$ cat src/rtl/reg_dump_if.sv
// Output beat stream of the register dumper: valid/ready handshake carrying
// one register value (or the trailer checksum) with its index and last flag.
interface reg_dump_if #(
   parameter int pw = 4
);
   logic          out_valid;
   logic          out_ready;
   logic [7:0]    out_data;
   logic [pw-1:0] out_index;
   logic          out_last;

   modport master (
      output out_valid,
      output out_data,
      output out_index,
      output out_last,
      input  out_ready
   );

   modport slave (
      input  out_valid,
      input  out_data,
      input  out_index,
      input  out_last,
      output out_ready
   );
endinterface

$ cat src/rtl/reg_dump.sv
// Walks all 2**pw registers through a combinational read port, streams each
// byte out, then sends a trailer beat with the modulo-256 sum of the values.
module reg_dump #(
   parameter int pw = 4
) (
   input  logic          clk,
   input  logic          rst_n,
   input  logic          start,
   output logic [pw:0]   rd_addr,
   input  logic [7:0]    rd_data,
   output logic          busy,
   output logic          done,
   reg_dump_if.master    out_if
);

   typedef enum logic [1:0] {
      IDLE  = 2'd0,
      LOAD  = 2'd1,
      SEND  = 2'd2,
      TRAIL = 2'd3
   } state_t;

   localparam logic [pw-1:0] LAST_IDX = '1;

   state_t        state_q, state_d;
   logic [pw:0]   rd_addr_q, rd_addr_d;
   logic [pw-1:0] index_q, index_d;
   logic [7:0]    sum_q, sum_d;
   logic [7:0]    out_data_q, out_data_d;
   logic [pw-1:0] out_index_q, out_index_d;
   logic          out_valid_q, out_valid_d;
   logic          out_last_q, out_last_d;
   logic          busy_q, busy_d;
   logic          done_q, done_d;

   logic          accept;
   logic [7:0]    sum_acc;

   assign accept  = out_valid_q && out_if.out_ready;
   assign sum_acc = sum_q + out_data_q;

   always_comb begin
      state_d     = state_q;
      rd_addr_d   = rd_addr_q;
      index_d     = index_q;
      sum_d       = sum_q;
      out_data_d  = out_data_q;
      out_index_d = out_index_q;
      out_valid_d = out_valid_q;
      out_last_d  = out_last_q;
      done_d      = 1'b0;

      case (state_q)
         IDLE: begin
            if (start) begin
               rd_addr_d = '0;
               index_d   = '0;
               sum_d     = '0;
               state_d   = LOAD;
            end
         end
         LOAD: begin
            out_data_d  = rd_data;
            out_valid_d = 1'b1;
            out_index_d = index_q;
            out_last_d  = 1'b0;
            state_d     = SEND;
         end
         SEND: begin
            if (accept) begin
               sum_d = sum_acc;
               if (index_q != LAST_IDX) begin
                  index_d     = index_q + pw'(1);
                  rd_addr_d   = rd_addr_q + (pw+1)'(1);
                  out_valid_d = 1'b0;
                  state_d     = LOAD;
               end else begin
                  // Trailer goes out back-to-back: valid stays high, no LOAD bubble.
                  out_data_d  = sum_acc;
                  out_index_d = '1;
                  out_last_d  = 1'b1;
                  state_d     = TRAIL;
               end
            end
         end
         TRAIL: begin
            if (accept) begin
               out_valid_d = 1'b0;
               out_last_d  = 1'b0;
               done_d      = 1'b1;
               state_d     = IDLE;
            end
         end
         default: state_d = IDLE;
      endcase

      busy_d = (state_d != IDLE);
   end

   always_ff @(posedge clk or negedge rst_n) begin
      if (!rst_n) begin
         state_q     <= IDLE;
         rd_addr_q   <= '0;
         index_q     <= '0;
         sum_q       <= '0;
         out_data_q  <= '0;
         out_index_q <= '0;
         out_valid_q <= 1'b0;
         out_last_q  <= 1'b0;
         busy_q      <= 1'b0;
         done_q      <= 1'b0;
      end else begin
         state_q     <= state_d;
         rd_addr_q   <= rd_addr_d;
         index_q     <= index_d;
         sum_q       <= sum_d;
         out_data_q  <= out_data_d;
         out_index_q <= out_index_d;
         out_valid_q <= out_valid_d;
         out_last_q  <= out_last_d;
         busy_q      <= busy_d;
         done_q      <= done_d;
      end
   end

   assign rd_addr          = rd_addr_q;
   assign busy             = busy_q;
   assign done             = done_q;
   assign out_if.out_valid = out_valid_q;
   assign out_if.out_data  = out_data_q;
   assign out_if.out_index = out_index_q;
   assign out_if.out_last  = out_last_q;

endmodule

$ cat src/flat_wrapper.sv
// flat-port wrapper written by rule: the top's interface ports become plain ports
module reg_dump_flat 
#(
   parameter int pw = 4
)
  (clk, rst_n, start, rd_addr, rd_data, busy, done, out_if_out_valid, out_if_out_data, out_if_out_index, out_if_out_last, out_if_out_ready);
  reg_dump_if #(.pw(pw)) out_if_i ();
  input  logic clk;
  input  logic rst_n;
  input  logic start;
  output logic [pw:0] rd_addr;
  input  logic [7:0] rd_data;
  output logic busy;
  output logic done;
  output wire logic [$bits(out_if_i.out_valid)-1:0] out_if_out_valid;
  output wire logic [$bits(out_if_i.out_data)-1:0] out_if_out_data;
  output wire logic [$bits(out_if_i.out_index)-1:0] out_if_out_index;
  output wire logic [$bits(out_if_i.out_last)-1:0] out_if_out_last;
  input wire logic [$bits(out_if_i.out_ready)-1:0] out_if_out_ready;
  assign out_if_out_valid = out_if_i.out_valid;
  assign out_if_out_data = out_if_i.out_data;
  assign out_if_out_index = out_if_i.out_index;
  assign out_if_out_last = out_if_i.out_last;
  assign out_if_i.out_ready = out_if_out_ready;
  reg_dump #(.pw(pw)) u_core (.clk(clk), .rst_n(rst_n), .start(start), .rd_addr(rd_addr), .rd_data(rd_data), .busy(busy), .done(done), .out_if(out_if_i));
endmodule
$ cat config.mk
export PLATFORM = ihp-sg13g2
export DESIGN_NAME = reg_dump_flat
export DESIGN_NICKNAME = d
export VERILOG_FILES = /design/src/rtl/reg_dump_if.sv /design/src/rtl/reg_dump.sv /design/src/flat_wrapper.sv
export SDC_FILE = /design/constraint.sdc
export NUM_CORES = 1
export LEC_CHECK = 0
export BUFFER_PORTS_ARGS = -buffer_cell sg13g2_buf_2
export CAP_MARGIN = 20
export CORE_UTILIZATION = 62
export DETAILED_ROUTE_END_ITERATION = 10
export GPL_TIMING_DRIVEN = 0
export PLACE_DENSITY = 0.87
export SETUP_SLACK_MARGIN = 0.5
export SYNTH_ARGS = -nofsm -noshare
export SYNTH_HDL_FRONTEND = slang
export SYNTH_SLANG_ARGS = --single-unit
$ cat constraint.sdc
create_clock -name clk -period 2.3 [get_ports clk]
set_clock_uncertainty 0.2 [all_clocks]
set_input_delay 0.46 -clock clk [delete_from_list [all_inputs] [get_ports clk]]
set_output_delay 0.46 -clock clk [all_outputs]
set_load 0.05 [all_outputs]
==> run summary, run 1 <==
core area - 0.00584 sq mm
# rows - 20
Sw Ratio - 14.6%
total track usage - 8.70%
global route overflow - 0
status - completed
Power, Total - 0.00110 W
H-tree depth - 3
syn_area_per_cell - 15.0 sq um
Worst Path Class, Setup - flop to flop
die area - 0.0127 sq mm
final worst-path cycle share - 72.6%
Comb pwr share - 1.6%
setup violators final - 0
ANT cells - 0
RSZ-0062 raised after global routing - true
via count - 2,023
fmax - 0.599 GHz
Sink Count - 35
vias in the first global route - 2,015
cell family with most CP delay - simple AND/OR/NAND/NOR gates
Slew @ Worst Pin - 0.251 ns
Tmin final - 1.67 ns
DR WL Metal3 - 3.12 mm
CTS Root Cell - buf_4
XOR/XNOR share of the synthesized area - 5.06%
P_sw - 0.000162 W
slowest CP cell - nand4_1
Pwr per Cell Area - 256 mW/mm^2
Worst Path Arrival - 1.56 ns
WL/cell - 24.7 um
multiplexer area fraction after synthesis - 1.46%
compound-cell area share of the yosys netlist - 18.5%
distinct cell type count after synthesis - 31
tap cells - 0
max-fanout violation count - 0
Via density - 6.50
Antenna Nets Post-Route - 0
1st-iter DRT viols - 171
Post-Syn Area - 0.00373 sq mm
Metal2 wire length - 4.08 mm
number of I/O port buffers - 32
CTS Hold Bufs - 0
cts bufs inserted - 9
Die H - 113 um
CTS tree - done
Slew headroom - 90.0%
reg-to-reg startpoint - u_core.out_if.out_data[5]
Seq cells post-synth - 35
Setup TNS - 0 ns
area leader, netlist - dfrbpq_1
largest cells by area after synthesis - dfrbpq_1 (46%), o21ai_1 (7.8%), nor2_1 (5.3%)
max-slew violations - 0
final hold vios - 0
hold crit path type - flop to flop
share of the synthesized area in the top cell type - 46.0%
starting density of the core - 63.8%
fraction of the mapped netlist area in simple logic gates - 24.2%
DRT Pass-1 Iters - 5
Final nets - 320
largest family of logic cells by synthesized area - simple AND/OR/NAND/NOR gates
crit-path max cell delay - 0.20 ns
Max-Cap Viols - 0
Final GP Congestion - 0.468
Fin Hold WS - 0.0917 ns
post-synthesis sequential area ratio - 46.0%
Pleak - 116 nW
worst ir drop on vdd - 0.00292 V
Reg clk slew, reported paths - 0.04 ns
cell chain of the critical path - buf_1 > buf_1 > nand3_1 > nand4_1 > mux2_1 > nand4_1 > xor2_1 > a221oi_1
share of cells above drive strength 1 - 18.6%
Area growth syn-to-layout - 15.8%
Die Width - 113 um
Required @ worst endpoint - 2.19 ns
maximum fanout along the worst path - 8
Clock Path Buffers - 2
DRC viols - 0
buffers plus inverters on the worst setup path - 2
Post-Route WL - 7.69 mm
Syn Nets - 261
io pins - 33
first-pass GRT wire length - 12.3 mm
Internal - 0.000942 W
Clock Latency Late Sink - 0.22 ns
HP Start - u_core.out_if.out_index[1]
synth warn - 1
Metal4 WL post-DR - 501 um
Reg power frac - 71.2%
initial antenna violation count - 0
CP endpoint kind - flop
post-synthesis cell count - 249
pin count of the biggest net entering global routing - 9
clock share of power - 27.2%
HPWL after DPL - 5.75 mm
CP startpoint - u_core.out_if.out_data[5]
CP startpoint kind - flop
[final timing paths]
path,endpoint,slack [ns],depth (start not counted)
max in group asynchronous,u_core.out_if.out_valid,0.95,4
worst min-delay path,u_core.out_if.out_index[1],0.09,2
worst max register to register,u_core.out_if.out_data[7],0.63,8
min in group asynchronous,u_core.sum_q[2],0.36,2
worst min register to register,u_core.out_if.out_index[1],0.09,2
worst max-delay path,u_core.out_if.out_data[7],0.63,8
[cells in the final DEF, fill, tap and decap left out, drive strengths merged]
| cell type | count |
|---|---|
| a21oi | 15 |
| nand3b | 2 |
| nor4 | 2 |
| and2 | 3 |
| nor2 | 27 |
| buf | 68 |
| nand4 | 7 |
| or3 | 2 |
| dfrbpq | 35 |
| xor2 | 2 |
| and3 | 1 |
| nand3 | 17 |
| xnor2 | 11 |
| nor2b | 2 |
| or4 | 1 |
| nand2 | 21 |
| a221oi | 4 |
| or2 | 4 |
| inv | 21 |
| o21ai | 32 |
| a22oi | 5 |
| mux2 | 3 |
| nor3 | 10 |
| nand2b | 5 |
| a21o | 11 |
[state kept, by name, summed over array words and instances, names as in the netlist]
register                 cells
u_core.out_if.out_data       8
u_core.sum_q                 8
u_core.rd_addr               5
u_core.index_q               4
u_core.out_if.out_index      4
u_core.state_q               2
u_core.busy                  1
u_core.done                  1
u_core.out_if.out_last       1
u_core.out_if.out_valid      1
[synthesized netlist by cell type (all sizes together)]
master	number
mux2	3
o21ai	32
or2	4
inv	16
a221oi	4
and2	3
nor2	27
nand2	21
nor3	10
or4	1
a21o	11
nand3	17
or3	2
nor2b	2
buf	11
nand3b	2
nand2b	5
nand4	7
xor2	2
a22oi	5
dfrbpq	35
a21oi	15
and3	1
xnor2	11
nor4	2
[tightest hold or removal path: stages, from the launching register on]
cell and delay [ns]:
dfrbpq_1 0.18, nand2_1 0.04, o21ai_1 0.04
[power by group through the flow]
stage               sequential, W  clock (W)  combinational (W)
floorplan                0.000795          0        0.000000492
global placement         0.000795          0          0.0000148
detailed placement       0.000795          0          0.0000177
CTS                      0.000785   0.000307          0.0000179
global route             0.000784   0.000331          0.0000193
finish                   0.000785   0.000300          0.0000178
[cell type report]
cell class / count / area [sq um]
Timing Repair Buffer: 48 / 415
Clock buffer: 9 / 131
Buffer: 11 / 90.7
Fill cell: 283 / 1520
Sequential cell: 35 / 1710
Clock inverter: 5 / 27.2
Inverter: 16 / 87.1
Multi-Input combinational cell: 187 / 1850
[layer usage]
metal   global-route usage (%)  up-vias  share of wire [%]
Metal2                    23.5      922                 53
Metal5                       0        -                  0
Metal3                    12.5       83                 41
Metal1                       -     1018                  -
Metal4                   0.153        0                6.5
[stage by stage]
stage	cells	area [sq um]	util (%)	worst slack, ns
finish	311	4320	73.9	0.630
floorplan	249	3730	-	0.668
global placement	281	4020	68.8	0.436
global route	311	4320	73.9	0.494
detailed placement	296	4130	70.7	0.340
CTS	310	4290	73.4	0.502
[timing repair]
item	4_1_cts	5_1_grt
setup endpoints to repair	3	16
gates cloned	0	0
hold endpoints to repair	0	0
setup buffers	0	1
pin swaps	0	3
gates resized for setup	1	8
[cell families (layout without fill, tap and decap cells)]
kind of cell,after synthesis,in the layout
buffers and inverters,27,89
AOI/OAI and AO/OA,67,67
xor gates and xnor gates,13,13
and+or+nand+nor,104,104
DFF,35,35
muxes,3,3
Power figures use the tool's default switching activity.
==> inputs of run 2 (changes only) <==
--- a/config.mk
+++ b/config.mk
@@ -7,10 +7,10 @@
 export LEC_CHECK = 0
 export BUFFER_PORTS_ARGS = -buffer_cell sg13g2_buf_2
 export CAP_MARGIN = 20
-export CORE_UTILIZATION = 62
+export CORE_UTILIZATION = 57
 export DETAILED_ROUTE_END_ITERATION = 10
 export GPL_TIMING_DRIVEN = 0
-export PLACE_DENSITY = 0.87
+export PLACE_DENSITY = 0.81
 export SETUP_SLACK_MARGIN = 0.5
 export SYNTH_ARGS = -nofsm -noshare
 export SYNTH_HDL_FRONTEND = slang
==> constraint.sdc (replaced) <==
create_clock -name clk -period 1.7 [get_ports clk]
set_clock_uncertainty 0.2 [all_clocks]
set_input_delay 0.34 -clock clk [delete_from_list [all_inputs] [get_ports clk]]
set_output_delay 0.34 -clock clk [all_outputs]
set_load 0.05 [all_outputs]
==> run summary, run 2 (synthesis results as in run 1) <==
Max-Cap Viols - 0
core area - 0.00636 sq mm
pin count of the biggest net entering global routing - 9
final worst-path cycle share - 104%
failing checks - setup timing
worst ir drop on vdd - 0.00280 V
via count - 2,641
CP endpoint kind - flop
Fin Hold WS - 0.0908 ns
first-pass GRT wire length - 15.2 mm
ANT cells - 0
hold crit path type - input pin to flop
Final nets - 396
total track usage - 10.1%
io pins - 33
Sink Count - 35
DR WL Metal3 - 4.42 mm
Post-Route WL - 12.1 mm
Power, Total - 0.00154 W
Tmin final - 1.78 ns
tap cells - 0
initial antenna violation count - 0
most common cell after layout, fill and taps aside - buf_1
max-slew violations - 0
FF-to-FF setup slack - -0.08 ns
Required @ worst endpoint - 1.58 ns
cts bufs inserted - 9
CTS Root Cell - buf_4
reg-to-reg startpoint - u_core.sum_q[2]
Metal2 wire length - 5.74 mm
Clock Path Buffers - 2
WL/cell - 31.2 um
Pleak - 109 nW
Worst Path Class, Setup - flop to flop
fmax - 0.563 GHz
Min-Delay Endpoint - u_core.index_q[2]
DRT Pass-1 Iters - 4
starting density of the core - 58.6%
final hold vios - 0
HP Start - start
H-tree depth - 3
Antenna Nets Post-Route - 0
die area - 0.0134 sq mm
FF-to-FF path depth - 6
cell chain of the critical path - or2_2 > a221oi_1 > or4_1 > nand4_1 > xor2_1 > a221oi_1
RR Endpoint - u_core.out_if.out_data[7]
setup violators final - 2
Slew headroom - 85.8%
Setup WS post-layout - -0.0759 ns
global route overflow - 0
number of fillers in the final layout - 171
crit-path max cell delay - 0.32 ns
Reg clk slew, reported paths - 0.05 ns
Die Width - 116 um
Via density - 6.81
max-fanout violation count - 0
Clock Latency Late Sink - 0.24 ns
1st-iter DRT viols - 333
CTS tree - done
Pwr per Cell Area - 276 mW/mm^2
DRC viols - 0
worst hold path depth - 2
Final GP Congestion - 0.467
Slew @ Worst Pin - 0.357 ns
RSZ-0062 raised after global routing - true
Area growth syn-to-layout - 49.9%
vias in the first global route - 2,245
Worst Path Arrival - 1.65 ns
Metal4 WL post-DR - 1.96 mm
share of cells above drive strength 1 - 32.5%
number of I/O port buffers - 32
slowest CP cell - a221oi_1
# rows - 21
CP startpoint kind - flop
status - complete, but fails checks
most frequent CP cell - a221oi_1
most frequent cells in the layout - buf_1 (66), buf_2 (35), o21ai_1 (32), buf_8 (24), nor2_1 (20)
Die H - 116 um
maximum fanout along the worst path - 4
HPWL after DPL - 5.69 mm
[run 2: changes by cell type in the layout (fill, tap and decap cells not counted), sizes merged]
cell / delta
buf: +77
[run 2: routing by layer]
layer,share of wire [%],track usage (%)
Metal2,47,28.7
Metal5,0,0
Metal4,16,0.421
Metal3,36,13.3
[run 2: area by class of cell]
class	instances	area (sq um)	share of cell area, %
Timing Repair Buffer	124	1410	25.3
Sequential cell	35	1750	31.3
Inverter	16	94.3	1.69
Multi-Input combinational cell	187	1940	34.8
Buffer	11	225	4.02
Clock inverter	5	27.2	0.487
Clock buffer	10	138	2.47
[run 2: worst max-delay path, delay by kind of cell, from the launching register on]
kind | cells | cell delay (ns)
XOR/XNOR | 1 | 0.16
AO/OA/AOI/OAI | 2 | 0.52
flip-flops | 1 | 0.20
AND/OR/NAND/NOR | 3 | 0.54
[run 2: worst max path at each step]
stage,start,endpoint,slack [ns],cells past startpoint
floorplan,u_core.out_if.out_data[0],u_core.out_if.out_data[7],0.17,7
global placement,out_if_out_ready,u_core.rd_addr[2],-0.02,8
detailed placement,out_if_out_ready,u_core.rd_addr[2],-0.08,9
CTS,u_core.out_if.out_data[5],u_core.out_if.out_data[7],0.13,8
global route,u_core.sum_q[2],u_core.out_if.out_data[7],-0.20,6
finish,u_core.sum_q[2],u_core.out_if.out_data[7],-0.08,6
[run 2: power by group]
part / internal (W) / total, W / switching [W]
clock network: 0.000210 / 0.000452 / 0.000242
logic: 0.00000860 / 0.0000258 / 0.0000171
registers: 0.00106 / 0.00106 / 0
total: 0.00128 / 0.00154 / 0.000259
[run 2: timing repair]
item,4_1_cts,5_1_grt
gates resized for setup,56,39
cloned,0,0
pin swaps,30,23
setup buffers,54,24
hold buffers,0,0
hold endpoints to repair,0,0
endpoints found under the setup margin,32,37
[run 2: stage by stage]
step	instance area (sq um)	setup slack (ns)	util, %	instances	setup TNS [ns]
2_1_floorplan	3850	0.169	-	249	0
3_3_place_gp	4140	-0.0159	65.0	281	-0.0159
3_5_place_dp	4240	-0.0837	66.6	295	-0.280
4_1_cts	5190	0.130	81.6	364	0
5_1_grt	5590	-0.197	87.9	388	-0.435
6_report	5590	-0.0759	87.9	388	-0.117
==> inputs of run 3 (changes only) <==
==> constraint.sdc (replaced) <==
create_clock -name clk -period 1.7 [get_ports clk]
set_clock_uncertainty 0.2 [all_clocks]
set_input_delay 0.34 -clock clk [delete_from_list [all_inputs] [get_ports clk]]
set_output_delay 0.34 -clock clk [all_outputs]
set_load 0.01 [all_outputs]
==> run summary, run 3 (synthesis results as in run 1) <==
CP endpoint kind - flop
Tmin final - 1.64 ns
starting density of the core - 58.6%
worst ir drop on vdd - 0.00429 V
DRC viols - 0
FF-to-FF setup slack - 0.06 ns
pin count of the biggest net entering global routing - 9
tap cells - 0
global route overflow - 0
Worst Path Class, Setup - flop to flop
final worst-path cycle share - 96.5%
fmax - 0.610 GHz
CTS Root Cell - buf_4
# rows - 21
most common cell after layout, fill and taps aside - buf_1
H-tree depth - 3
status - completed
first-pass GRT wire length - 15.4 mm
Sink Count - 35
RSZ-0062 raised after global routing - true
ANT cells - 0
Comb pwr share - 1.8%
Pwr per Cell Area - 282 mW/mm^2
Required @ worst endpoint - 1.59 ns
Power, Total - 0.00154 W
Sw Ratio - 16.4%
Antenna Nets Post-Route - 0
Clock Latency Late Sink - 0.23 ns
Worst Path Arrival - 1.53 ns
DP Worst Slack - -0.108 ns
number of I/O port buffers - 32
Max-Cap Viols - 0
setup violators final - 0
Finished Layout Cells - 387
1st-iter DRT viols - 318
CTS tree - done
Die Width - 116 um
Reg clk slew, reported paths - 0.05 ns
cts bufs inserted - 9
HPWL after DPL - 5.52 mm
core area - 0.00636 sq mm
P_sw - 0.000254 W
io pins - 33
hold crit path type - flop to flop
CP startpoint kind - flop
Internal - 0.00129 W
max-fanout violation count - 0
initial antenna violation count - 0
Final GP Congestion - 0.458
total track usage - 10.3%
Reg power frac - 68.9%
die area - 0.0134 sq mm
Final nets - 394
Setup WS post-layout - 0.0603 ns
dpl cells - 296
final hold vios - 0
max-slew violations - 0
most frequent cells in the layout - buf_1 (68), buf_2 (44), o21ai_1 (32), dfrbpq_1 (21), inv_1 (19)
DRT Pass-1 Iters - 4
clock share of power - 29.3%
CTS Hold Bufs - 0
Post-Route WL - 12.1 mm
Slew headroom - 89.7%
Slew @ Worst Pin - 0.257 ns
share of cells above drive strength 1 - 31.0%
Via density - 6.86
Area growth syn-to-layout - 46.6%
Die H - 116 um
Pleak - 116 nW
maximum fanout along the worst path - 4
Clock Path Buffers - 2
vias in the first global route - 2,303
via count - 2,653
WL/cell - 31.4 um
## run 3: per-layer routing
| layer | vias up | track usage [%] | routed length [um] |
|---|---|---|---|
| Metal1 | 1170 | - | - |
| Metal2 | 1220 | 28.4 | 5500 |
| Metal3 | 254 | 13.6 | 4530 |
| Metal4 | 9 | 1.33 | 2070 |
| Metal5 | - | 0 | 36 |
## run 3: worst paths after layout
path | end | startpoint | depth (start not counted)
max | u_core.out_if.out_data[7] | u_core.out_if.out_data[5] | 10
min | u_core.out_if.out_index[1] | u_core.out_if.out_index[1] | 2
max reg2reg | u_core.out_if.out_data[7] | u_core.out_if.out_data[5] | 10
min reg2reg | u_core.out_if.out_index[1] | u_core.out_if.out_index[1] | 2
max in group asynchronous | u_core.index_q[3] | rst_n | 4
min in group asynchronous | u_core.sum_q[3] | rst_n | 2
## run 3: final cells by class
class	count	area [sq um]
Sequential cell	35	1740
Buffer	11	232
Inverter	16	94.3
Fill cell	168	896
Clock buffer	11	145
Timing Repair Buffer	122	1280
Clock inverter	5	27.2
Multi-Input combinational cell	187	1950
## run 3: through the flow
stage	TNS (ns)	util, %	instance area, sq um	hold WS, ns
2_1_floorplan	0	-	3840	0.0868
4_1_cts	0	80.5	5120	0.0920
3_5_place_dp	-0.735	66.6	4240	0.0823
6_report	0	85.9	5470	0.0945
3_3_place_gp	-0.00961	64.9	4130	0.0736
5_1_grt	-0.0534	85.9	5470	0.0821
## run 3: repair_timing
item / in CTS / in global routing
endpoints found under the setup margin: 45 / 46
pin swaps: 26 / 30
gates resized for setup: 54 / 23
setup buffers: 52 / 23
## run 3: critical path: stages, from the launching register on
cell,delay (ns)
dfrbpq_1,0.18
buf_2,0.08
buf_8,0.08
nand3_1,0.06
nand4_1,0.12
buf_4,0.12
mux2_1,0.15
nand4_1,0.12
buf_2,0.12
xor2_1,0.12
a221oi_1,0.17
## run 3: power by group through the flow
stage / sequential, W / clock (W) / combinational (W)
2_1_floorplan: 0.00108 / 0 / 0.000000659
3_3_place_gp: 0.00108 / 0 / 0.0000200
3_5_place_dp: 0.00108 / 0 / 0.0000248
4_1_cts: 0.00106 / 0.000434 / 0.0000257
5_1_grt: 0.00106 / 0.000484 / 0.0000291
6_report: 0.00106 / 0.000453 / 0.0000274
